`src/rtl/fifo16_pkg.sv`:
```
// Shared constants for the 16-deep FIFO controller and its port arbiter.
package fifo16_pkg;
  localparam int DATA_W  = 16;
  localparam int ADDR_W  = 4;
  localparam int DEPTH   = 16;
  localparam int COUNT_W = 5;

  // Encoding of the RAM16 rw pin.
  localparam logic RW_WRITE = 1'b1;
  localparam logic RW_READ  = 1'b0;
endpackage

```
`src/rtl/fifo16_port_arb.sv`:
```
// Single-port arbiter: decides whether this cycle's RAM access is a write
// (push) or a read (refill of the output stage). On a contest the side that
// did not get the previous grant wins, so simultaneous push/pop alternates.
module fifo16_port_arb (
  input  logic rd_req,
  input  logic full,
  input  logic wr_valid,
  input  logic last_wr,
  output logic wr_ready,
  output logic do_wr,
  output logic do_rd
);

  // wr_ready is independent of wr_valid so producers may wait on it.
  always_comb begin
    wr_ready = !full && !(rd_req && last_wr);
    do_wr    = wr_valid && wr_ready;
    do_rd    = rd_req && !do_wr;
  end

endmodule

```
`src/rtl/fifo16_ctrl.sv`:
```
// 16-word FIFO controller driving a single-port RAM16, with a one-word
// registered output stage (17 words total).
// Handshakes: a push transfers when wr_valid && wr_ready, a pop when
// rd_valid && rd_ready; neither ready depends on its own valid.
module fifo16_ctrl #(
  parameter int DATA_W = 16,
  parameter int ADDR_W = 4
) (
  input  logic              clk,
  input  logic              rst_n,
  input  logic              wr_valid,
  output logic              wr_ready,
  input  logic [DATA_W-1:0] wr_data,
  output logic              rd_valid,
  input  logic              rd_ready,
  output logic [DATA_W-1:0] rd_data,
  output logic [4:0]        count,
  output logic              full,
  output logic              empty,
  output logic              ram_en,
  output logic              ram_rw,
  output logic [ADDR_W-1:0] ram_addr,
  output logic [DATA_W-1:0] ram_in,
  input  logic [DATA_W-1:0] ram_out
);
  import fifo16_pkg::*;

  logic [ADDR_W-1:0]  wptr;
  logic [ADDR_W-1:0]  rptr;
  logic [COUNT_W-1:0] ram_count;
  logic               last_wr;
  logic               rd_req;
  logic               do_wr;
  logic               do_rd;
  logic               pop;

  // Refill the output stage whenever RAM holds data and the stage is free
  // or being emptied this cycle.
  always_comb begin
    full   = (ram_count == COUNT_W'(DEPTH));
    empty  = (ram_count == '0) && !rd_valid;
    count  = ram_count + {{(COUNT_W-1){1'b0}}, rd_valid};
    rd_req = (ram_count != '0) && (!rd_valid || rd_ready);
    pop    = rd_valid && rd_ready;
  end

  fifo16_port_arb u_arb (
    .rd_req   (rd_req),
    .full     (full),
    .wr_valid (wr_valid),
    .last_wr  (last_wr),
    .wr_ready (wr_ready),
    .do_wr    (do_wr),
    .do_rd    (do_rd)
  );

  // RAM port drive; address idles on wptr when there is no access.
  always_comb begin
    ram_en   = do_wr || do_rd;
    ram_rw   = do_wr ? RW_WRITE : RW_READ;
    ram_addr = do_rd ? rptr : wptr;
    ram_in   = wr_data;
  end

  // Pointers, occupancy and arbitration history.
  always_ff @(posedge clk or negedge rst_n) begin
    if (!rst_n) begin
      wptr      <= '0;
      rptr      <= '0;
      ram_count <= '0;
      last_wr   <= 1'b0;
    end else begin
      if (do_wr) begin
        wptr      <= wptr + ADDR_W'(1);
        ram_count <= ram_count + COUNT_W'(1);
        last_wr   <= 1'b1;
      end else if (do_rd) begin
        rptr      <= rptr + ADDR_W'(1);
        ram_count <= ram_count - COUNT_W'(1);
        last_wr   <= 1'b0;
      end
    end
  end

  // Output stage: load from RAM on a read, drop valid on a pop with no
  // refill; rd_data keeps its stale value when invalid.
  always_ff @(posedge clk or negedge rst_n) begin
    if (!rst_n) begin
      rd_valid <= 1'b0;
      rd_data  <= '0;
    end else if (do_rd) begin
      rd_valid <= 1'b1;
      rd_data  <= ram_out;
    end else if (pop) begin
      rd_valid <= 1'b0;
    end
  end

endmodule

```
`config.mk`:
```
export PLATFORM = asap7
export DESIGN_NAME = fifo16_ctrl
export DESIGN_NICKNAME = d
export VERILOG_FILES = /design/src/rtl/fifo16_pkg.sv /design/src/rtl/fifo16_port_arb.sv /design/src/rtl/fifo16_ctrl.sv
export SDC_FILE = /design/constraint.sdc
export NUM_CORES = 1
export LEC_CHECK = 0
export ABC_CLOCK_PERIOD_IN_PS = 316
export BUFFER_PORTS_ARGS = -buffer_cell BUFx2_ASAP7_75t_R
export CAP_MARGIN = 20
export CORE_ASPECT_RATIO = 1.75
export CORE_UTILIZATION = 35
export CORNER = TC
export CTS_CLUSTER_DIAMETER = 15
export CTS_CLUSTER_SIZE = 28
export DETAILED_ROUTE_END_ITERATION = 12
export PLACE_DENSITY = 0.61
export SETUP_SLACK_MARGIN = 5.0
export SLEW_MARGIN = 20
export SYNTH_ARGS = -nofsm -noshare
export SYNTH_HDL_FRONTEND = slang
export SYNTH_SLANG_ARGS = --single-unit
export TNS_END_PERCENT = 30
```
`constraint.sdc`:
```
# times in ps, capacitances in fF
create_clock -name clk -period 316 [get_ports clk]
set_input_delay 31.6 -clock clk [delete_from_list [all_inputs] [get_ports clk]]
set_output_delay 31.6 -clock clk [all_outputs]
set_load 10 [all_outputs]
```
# --- Word-level counts from Yosys, hierarchy flattened ---
# Index checks and enable logic that the tools add are counted.
classes:
  mux: 8
  n_eq_ne: 1
  reduce_logical: 18
  n_addsub: 5
  n_bitwise: 1
ops:
  columns: ["op", "n"]
  rows:
  - ["5-bit two-way mux", 2]
  - ["4-bit by 1-bit adder with 4-bit output, second input constant", 2]
  - ["1-bit logical AND", 7]
  - ["5-bit by 1-bit adder with 5-bit output", 1]
  - ["5-bit by 1-bit adder with 5-bit output, second input constant", 1]
  - ["5-bit equality test, second input constant", 1]
  - ["5-bit logical NOT", 1]
  - ["1-bit two-way mux", 5]
  - ["5-bit nonzero test", 1]
  - ["5-bit by 1-bit subtractor with 5-bit output, second input constant", 1]
  - ["1-bit logical NOT", 4]
  - ["4-bit two-way mux", 1]
  - ["2-bit nonzero test", 2]
  - ["1-bit logical OR", 2]
  - ["2-bit AND reduction", 1]
  - ["1-bit NOT", 1]
word_totals:
  ff_bits: 31
  output_inout_bits: 47

# --- Logic depth before layout (Yosys ltp) ---
# Gate-level depths: netlist of run 1.
depth:
  word_depth: 11
  ltp_mapped: 13

# --- Cells and area by module ---
# From an unflattened synthesis of run 1, not the netlist that was laid out.
hier_totals:
  hier_cells: 172
  hier_area_um2: 24.334
by_module_without_submodules:
  columns: ["mod", "area_per_inst_um2", "seq_area_each_um2", "instances", "cells_per_inst"]
  rows:
  - ["fifo16_ctrl", 23.809, 11.751, 1, 168]
  - ["fifo16_port_arb", 0.525, 0.000, 1, 4]

# --- Worst setup path after synthesis of run 1 ---
# Ideal clock, no wire load.
synth_timing:
  path_type: "flip-flop to flip-flop"
  startpoint: "reg ram_count[2]"
  endpoint: "reg ram_count[4]"
  setup_time_ps: 8.5
  period_less_slack_ps: 371.6
  required_ps: 307.5
  path_stages_with_launch: 13
  arrival_time_ps: 363.1
  path_slack_ps: -55.6
  path_buffers: 2
  cell_sequence: "DFFASRHQNx1 > AND4x1 > BUFx6f > OR3x1 > AND3x1 > BUFx6f > INVx5 > FAx1 > INVx1 > AO21x1 > OAI21x1 > AO32x1 > XNOR2x2"
synth_between:
  elab_chain_cells: 9
synth_lines:
  columns: ["item", "line_no", "source"]
  rows:
  - ["from (decl)", "fifo16_ctrl.sv:30", "logic [COUNT_W-1:0] ram_count;"]
  - ["from (signal assigned)", "fifo16_ctrl.sv:75", "ram_count <= ram_count + COUNT_W'(1);"]
  - ["from (signal assigned)", "fifo16_ctrl.sv:79", "ram_count <= ram_count - COUNT_W'(1);"]
  - ["parallel branches: the longest is 9 deep, another holds 5-bit by 1-bit subtractor with 5-bit output", null, null]
# Several ways; the timed one is not identified. The select of a mux whose other input is x is not followed.
# A chain may end at the register's enable or synchronous reset.

# --- Worst setup path after layout of run 1 ---
layout_timing:
  startpoint: "reg ram_count[0]"
  endpoint: "reg ram_count[4]"
# The elaborated chain is that of the path after synthesis.

==> impl_metrics.csv, run 1 <==
group,metric,value,unit
setup_path,crit_chain,"AND4x2 -> OR3x1 -> AND3x4 -> INVx5 -> FAx1 -> BUFx3 -> OA211x2 -> AO32x1 -> XNOR2x2",
layout,diodes,0,
power,max-vdd-ir-drop,7.487,mV
setup_path,critical_path.startpoint_type,"register",
yosys,netlist_instances,183,
timing,setup_viol,6,
route,viasPerCell,5.279,
placement,pre_cts_ws,-13.68,ps
flow_run,maxCapViolCount,0,
yosys,synth_compound_area_share,15.32,%
yosys,yosysSeqAreaShare,46.24,%
route,drt-initial-drc-count,33,
timing,final.setup.tns,-26.35,ps
die,chipWidth,8.441,microns
yosys,synth.avg_cell_area,0.1389,sq um
die,design.die.area,112.0,sq um
grt,grt_max_degree,32,
timing,rsz0062_at_grt,"yes",
die,core_area,70.54,sq um
timing,fin_skew,3.059,ps
run_status,status,"finished with violations",
yosys,synth_area,25.41,sq um
setup_path,critical_path_arrival,360,ps
setup_path,critPathRequiredTime,353,ps
yosys,async_flop_share,100.0,%
timing,max_slew.worst_pin.slew,138.0,ps
run_status,violations,"setup timing",
route,route.detailed.drc,0,
clocking,h-tree-depth,2,
power,finalPower,1.046,mW
die,pin_count,83,
timing,max_slew_margin,56.88,%
setup_path,slowest_delay,63,ps
yosys,ys_ff_latch,31,
hold_path,hold_class,"in2reg",
power,leakagePower,23.82,nW
timing,postLayoutSetupSlackWorst,-7.467,ps
die,die_h,13.27,microns
power,power_density,30030,nW/um^2
route,antenna_left,0,
placement,gp_congestion,0.5501,
timing,drv_slew,0,
clocking,cts-buffers-inserted,5,
route,wire_per_inst,1.507,microns
setup_path,critPathMaxFanout,4,
setup_path,worst-path-buf-inv,2,
timing,finalHoldViolCount,0,
timing,period_needed,323.5,ps
grt,grt_pass1_wl,867,microns
die,num_rows,41,
yosys,yosys.cell_types.count,23,
yosys,yosysWarnings,1,
clocking,path_clk_slew,19,ps
route,drtPass1Iterations,4,
layout,final_cell_mix,"45 x BUFx2, 31 x DFFASRHQNx1, 31 x TIEHIx1",
timing,max_freq,3092,MHz
setup_path,critPathKind,"reg2reg",
grt,grt_remaining_overflow,0,
layout,fill_cells,410,
die,start_util,36.03,%
yosys,synth-main-ff-cell,"DFFASRHQNx1",
hold_path,min-delay-start,"ram_out[7]",
setup_path,end_kind,"register",
layout,final_common_cell,"BUFx2",
setup_path,crit_start,"ram_count[0]",
yosys,synthXorXnorAreaFrac,9.466,%
setup_path,cp_slowest_cell,"DFFASRHQNx1",
setup_path,rr_startpoint,"ram_count[0]",
grt,track_usage,6.240,%
layout,finalInstanceArea,34.85,sq um
clocking,cts.sinks,31,
layout,fin_nets,309,
layout,final_layout_size_suffix_gt1_share,42.86,%
yosys,synth_comb_area_leader,"compound AO/OA/AOI/OAI gates",
clocking,clock-root-buffer,"BUFx4",
placement,dpl_cell_area,32.40,sq um
route,vias,1874,
timing,finalCritPeriodShare,102.4,%
placement,dpl.hpwl,418,microns
placement,port_buffers,50,
clocking,clock_path_buffers,2,
clocking,cts_tree,"done",
layout,area_delta_synth_final,37.12,%
clocking,insertion_delay,54,ps
setup_path,crit_family,"simple AND/OR/NAND/NOR gates",
yosys,synth_fa_ha_area_share,0.8032,%
grt,grt_pass1_vias,1891,
route,postRouteWirelength,535,microns
yosys,synth-simple-area-share,14.97,%
## worst min-delay path, stage by stage
cell	delay, ps
BUFx2	15
AND3x1	14
AO21x1	17
## area by class of cell
cell class	instances	area (sq um)	area share, %
tie cells	31	1.356	3.891
clock buffers	8	0.9331	2.678
flip-flops and latches	31	11.75	33.72
multi-input cells	99	10.51	30.17
repair buffers	78	6.707	19.25
well taps	82	2.391	6.862
inverters	26	1.196	3.431
## stage by stage
stage / utilization (%) / instances / hold WS [ps]
2_1_floorplan: - / 213 / 10.44
3_3_place_gp: 45.93 / 339 / 58.40
3_5_place_dp: 45.93 / 339 / 59.25
4_1_cts: 49.01 / 354 / 6.432
5_1_grt: 49.40 / 355 / 5.331
6_report: 49.40 / 355 / 7.927
## repair_timing
action                                 4_1_cts  5_1_grt
gates cloned                                 0        0
hold buffers                                 2        0
pin swaps                                   11        6
setup endpoints to repair                   27       10
resized for setup                           21        7
endpoints found under the hold margin       10        0
setup buffers                                5        1
## kinds of logic after synthesis
family / after synthesis
buffers and inverters: 52
adders and majority gates: 1
xor gates and xnor gates: 15
DFF: 31
AOI/OAI and AO/OA: 40
other: 1
and+or+nand+nor: 43
## sequential cells by signal, summed over array words and instances, names as in the netlist
| signal | flops |
|---|---|
| wptr | 4 |
| rd_valid | 1 |
| ram_count | 5 |
| rd_data | 16 |
| last_wr | 1 |
| rptr | 4 |
## Yosys cell counts, types with 3 or more instances
| library cell | count | area, sq um |
|---|---|---|
| AND2x2 | 3 | 0.2624 |
| AND3x1 | 23 | 2.012 |
| AO21x1 | 25 | 2.187 |
| AOI21x1 | 5 | 0.5832 |
| BUFx2 | 23 | 1.677 |
| BUFx6f | 3 | 0.4374 |
| DFFASRHQNx1 | 31 | 11.75 |
| INVx1 | 25 | 1.094 |
| NAND2x1 | 5 | 0.4374 |
| NOR2x1 | 3 | 0.2624 |
| OA211x2 | 3 | 0.3499 |
| OA21x2 | 3 | 0.3062 |
| OR3x1 | 4 | 0.3499 |
| XNOR2x2 | 8 | 1.283 |
| XOR2x2 | 7 | 1.123 |
## layer usage
metal / vias up / global-route usage (%) / wire length (microns)
M1: 720 / - / -
M2: 994 / 10.92 / 159
M3: 105 / 13.68 / 297
M4: 55 / 2.056 / 43
M5: 0 / 3.769 / 34
M6: 0 / 0 / 0
M7: - / 0 / 0
## power by group
group	switching (mW)	internal, mW
logic	0.430	0.284
registers	0.0358	0.206
clock network	0.0372	0.0526
total	0.503	0.543
## final timing paths
path,endpoint,slack [ps],cells past startpoint
worst max-delay path,ram_count[4],-7,9
max in group asynchronous,rd_data[1],271,2
worst min register to register,rd_data[5],69,2
worst min-delay path,rd_data[7],8,3
min in group asynchronous,rd_data[12],12,2
worst max register to register,ram_count[4],-7,9
Power figures use the tool's default switching activity.
==> run 2: changes to the inputs <==
--- a/config.mk
+++ b/config.mk
@@ -9,12 +9,12 @@
 export BUFFER_PORTS_ARGS = -buffer_cell BUFx2_ASAP7_75t_R
 export CAP_MARGIN = 20
 export CORE_ASPECT_RATIO = 1.75
-export CORE_UTILIZATION = 35
+export CORE_UTILIZATION = 45
 export CORNER = TC
 export CTS_CLUSTER_DIAMETER = 15
 export CTS_CLUSTER_SIZE = 28
 export DETAILED_ROUTE_END_ITERATION = 12
-export PLACE_DENSITY = 0.61
+export PLACE_DENSITY = 0.75
 export SETUP_SLACK_MARGIN = 5.0
 export SLEW_MARGIN = 20
 export SYNTH_ARGS = -nofsm -noshare
==> constraint.sdc (replaced) <==
# times in ps, capacitances in fF
create_clock -name clk -period 316 [get_ports clk]
set_input_delay 31.6 -clock clk [delete_from_list [all_inputs] [get_ports clk]]
set_output_delay 31.6 -clock clk [all_outputs]
set_load 2 [all_outputs]
==> impl_metrics.csv, run 2 (same netlist as run 1, synthesis figures left out) <==
group,metric,value,unit
run_status,status,"finished with violations",
run_status,violations,"setup timing",
die,pin_count,83,
setup_path,crit_chain,"AND4x2 -> BUFx3 -> NAND2x1 -> AND3x2 -> INVx5 -> FAx1 -> BUFx3 -> OA211x2 -> AO32x1 -> XNOR2x2",
timing,setup_viol,6,
setup_path,worst-path-buf-inv,3,
timing,max_freq,3083,MHz
layout,final_common_cell,"BUFx2",
layout,final_cell_mix,"55 x BUFx2, 31 x DFFASRHQNx1, 31 x TIEHIx1",
layout,diodes,0,
layout,largest_register_ffs,16,
placement,port_buffers,50,
die,chipWidth,7.680,microns
hold_path,min_delay_path_depth,3,
clocking,cts-buffers-inserted,5,
power,power_density,23660,nW/um^2
setup_path,critPathMaxFanout,3,
timing,postLayoutSetupSlackWorst,-8.312,ps
timing,finalCritPeriodShare,102.6,%
setup_path,end_kind,"register",
setup_path,cp_slowest_cell,"DFFASRHQNx1",
grt,grt_pass1_wl,853,microns
power,switchingPower,295.7,uW
route,drt-initial-drc-count,46,
power,finalPower,793.5,uW
placement,dp_cells,328,
clocking,path_clk_slew,29,ps
clocking,clock-root-buffer,"BUFx2",
layout,fin_cells,343,
clocking,clock_path_buffers,2,
layout,area_delta_synth_final,31.96,%
setup_path,critPathRequiredTime,349,ps
route,wl_m3,271,microns
grt,grt_remaining_overflow,0,
power,p_seq_share,30.5,%
timing,finalHoldViolCount,0,
placement,gp_congestion,0.5526,
clocking,cts.sinks,31,
die,num_rows,36,
layout,fin_nets,307,
setup_path,reg2reg_depth,10,
route,viasPerCell,5.481,
setup_path,critical_path.startpoint_type,"register",
layout,final_layout_size_suffix_gt1_share,42.44,%
timing,final.setup.tns,-27.26,ps
flow_run,maxCapViolCount,0,
timing,fin_skew,4.110,ps
timing,drv_slew,0,
timing,max_slew.worst_pin.slew,138.5,ps
layout,top_regs,"rd_data x16, ram_count x5",
route,drtPass1Iterations,3,
clocking,insertion_delay,50,ps
setup_path,slowest_delay,65,ps
route,m4WireLength,40,microns
power,max-vdd-ir-drop,9.671,mV
route,route.detailed.drc,0,
hold_path,hold_class,"in2reg",
power,clkPwrFrac,9.2,%
timing,max_slew_margin,56.71,%
setup_path,critical_path_arrival,357,ps
setup_path,crit_cells,10,
timing,period_needed,324.3,ps
placement,dpl.hpwl,397.5,microns
route,wire_per_inst,1.481,microns
route,vias,1880,
setup_path,critPathKind,"reg2reg",
route,postRouteWirelength,508,microns
setup_path,crit_family,"simple AND/OR/NAND/NOR gates",
die,die_h,11.94,microns
power,p_sw_share,37.27,%
power,combPwrFrac,60.3,%
timing,hold_slack,8.064,ps
die,start_util,46.55,%
setup_path,cp_common_cell,"BUFx3",
power,p_int,497.8,uW
clocking,cts_tree,"done",
layout,top_register,"rd_data",
route,drt-m2-wl,154,microns
grt,track_usage,7.239,%
clocking,h-tree-depth,2,
route,antenna_left,0,
power,leakagePower,22.14,nW
grt,grt_pass1_vias,1845,
timing,rsz0062_at_grt,"yes",
die,design.die.area,91.70,sq um
grt,grt_max_degree,32,
die,core_area,54.59,sq um
placement,pre_cts_ws,-13.91,ps
[run 2: cell type report]
class	instances	area, sq um
Fill cell	327	21.05
Sequential cell	31	11.75
Multi-Input combinational cell	99	10.41
Timing Repair Buffer	76	6.007
Tap cell	72	2.100
Tie cell	31	1.356
Inverter	26	1.196
Clock buffer	8	0.7144
[run 2: worst paths after layout]
kind / start / endpoint / slack (ps)
max in group asynchronous: rst_n / ram_count[0] / 268
hold reg to reg: rd_data[13] / rd_data[13] / 69
min in group asynchronous: rst_n / rd_data[1] / 13
hold / removal: ram_out[13] / rd_data[13] / 8
setup reg to reg: ram_count[0] / ram_count[4] / -8
setup / recovery: ram_count[0] / ram_count[4] / -8
[run 2: metrics by stage]
step                utilization, %  cell area, sq um
finish                       61.43             33.53
global route                 61.43             33.53
CTS                          61.19             33.40
detailed placement           58.65             32.02
global placement             58.65             32.02
floorplan                        -             26.73
[run 2: per-layer routing]
layer | track usage (%) | part of all wire, %
M7 | 0 | 0
M6 | 0.07123 | 0
M5 | 4.292 | 8.1
M4 | 2.624 | 7.9
M3 | 15.49 | 53
M2 | 12.93 | 30
[run 2: worst register-to-register path: stages (launching register included)]
cell and delay, ps:
DFFASRHQNx1 65, AND4x2 41, BUFx3 21, NAND2x1 10
AND3x2 25, INVx5 9, FAx1 20, BUFx3 26
OA211x2 30, AO32x1 32, XNOR2x2 29
[run 2: power by group through the flow]
| stage | Combinational, mW | Clock (mW) | Sequential [mW] |
|---|---|---|---|
| after global routing | 0.500 | 0.0788 | 0.247 |
| final | 0.478 | 0.0731 | 0.242 |
| after global placement | 0.459 | 0 | 0.245 |
| after detailed placement | 0.461 | 0 | 0.247 |
| after floorplan | 0.335 | 0 | 0.249 |
| after CTS | 0.479 | 0.0742 | 0.242 |
[run 2: what timing repair did]
action                     CTS  global route
hold endpoints to repair     1             8
resized for setup            9             1
pin swaps                    1             2
setup endpoints to repair    6             7
setup buffers                5             0
hold buffers                 1             1
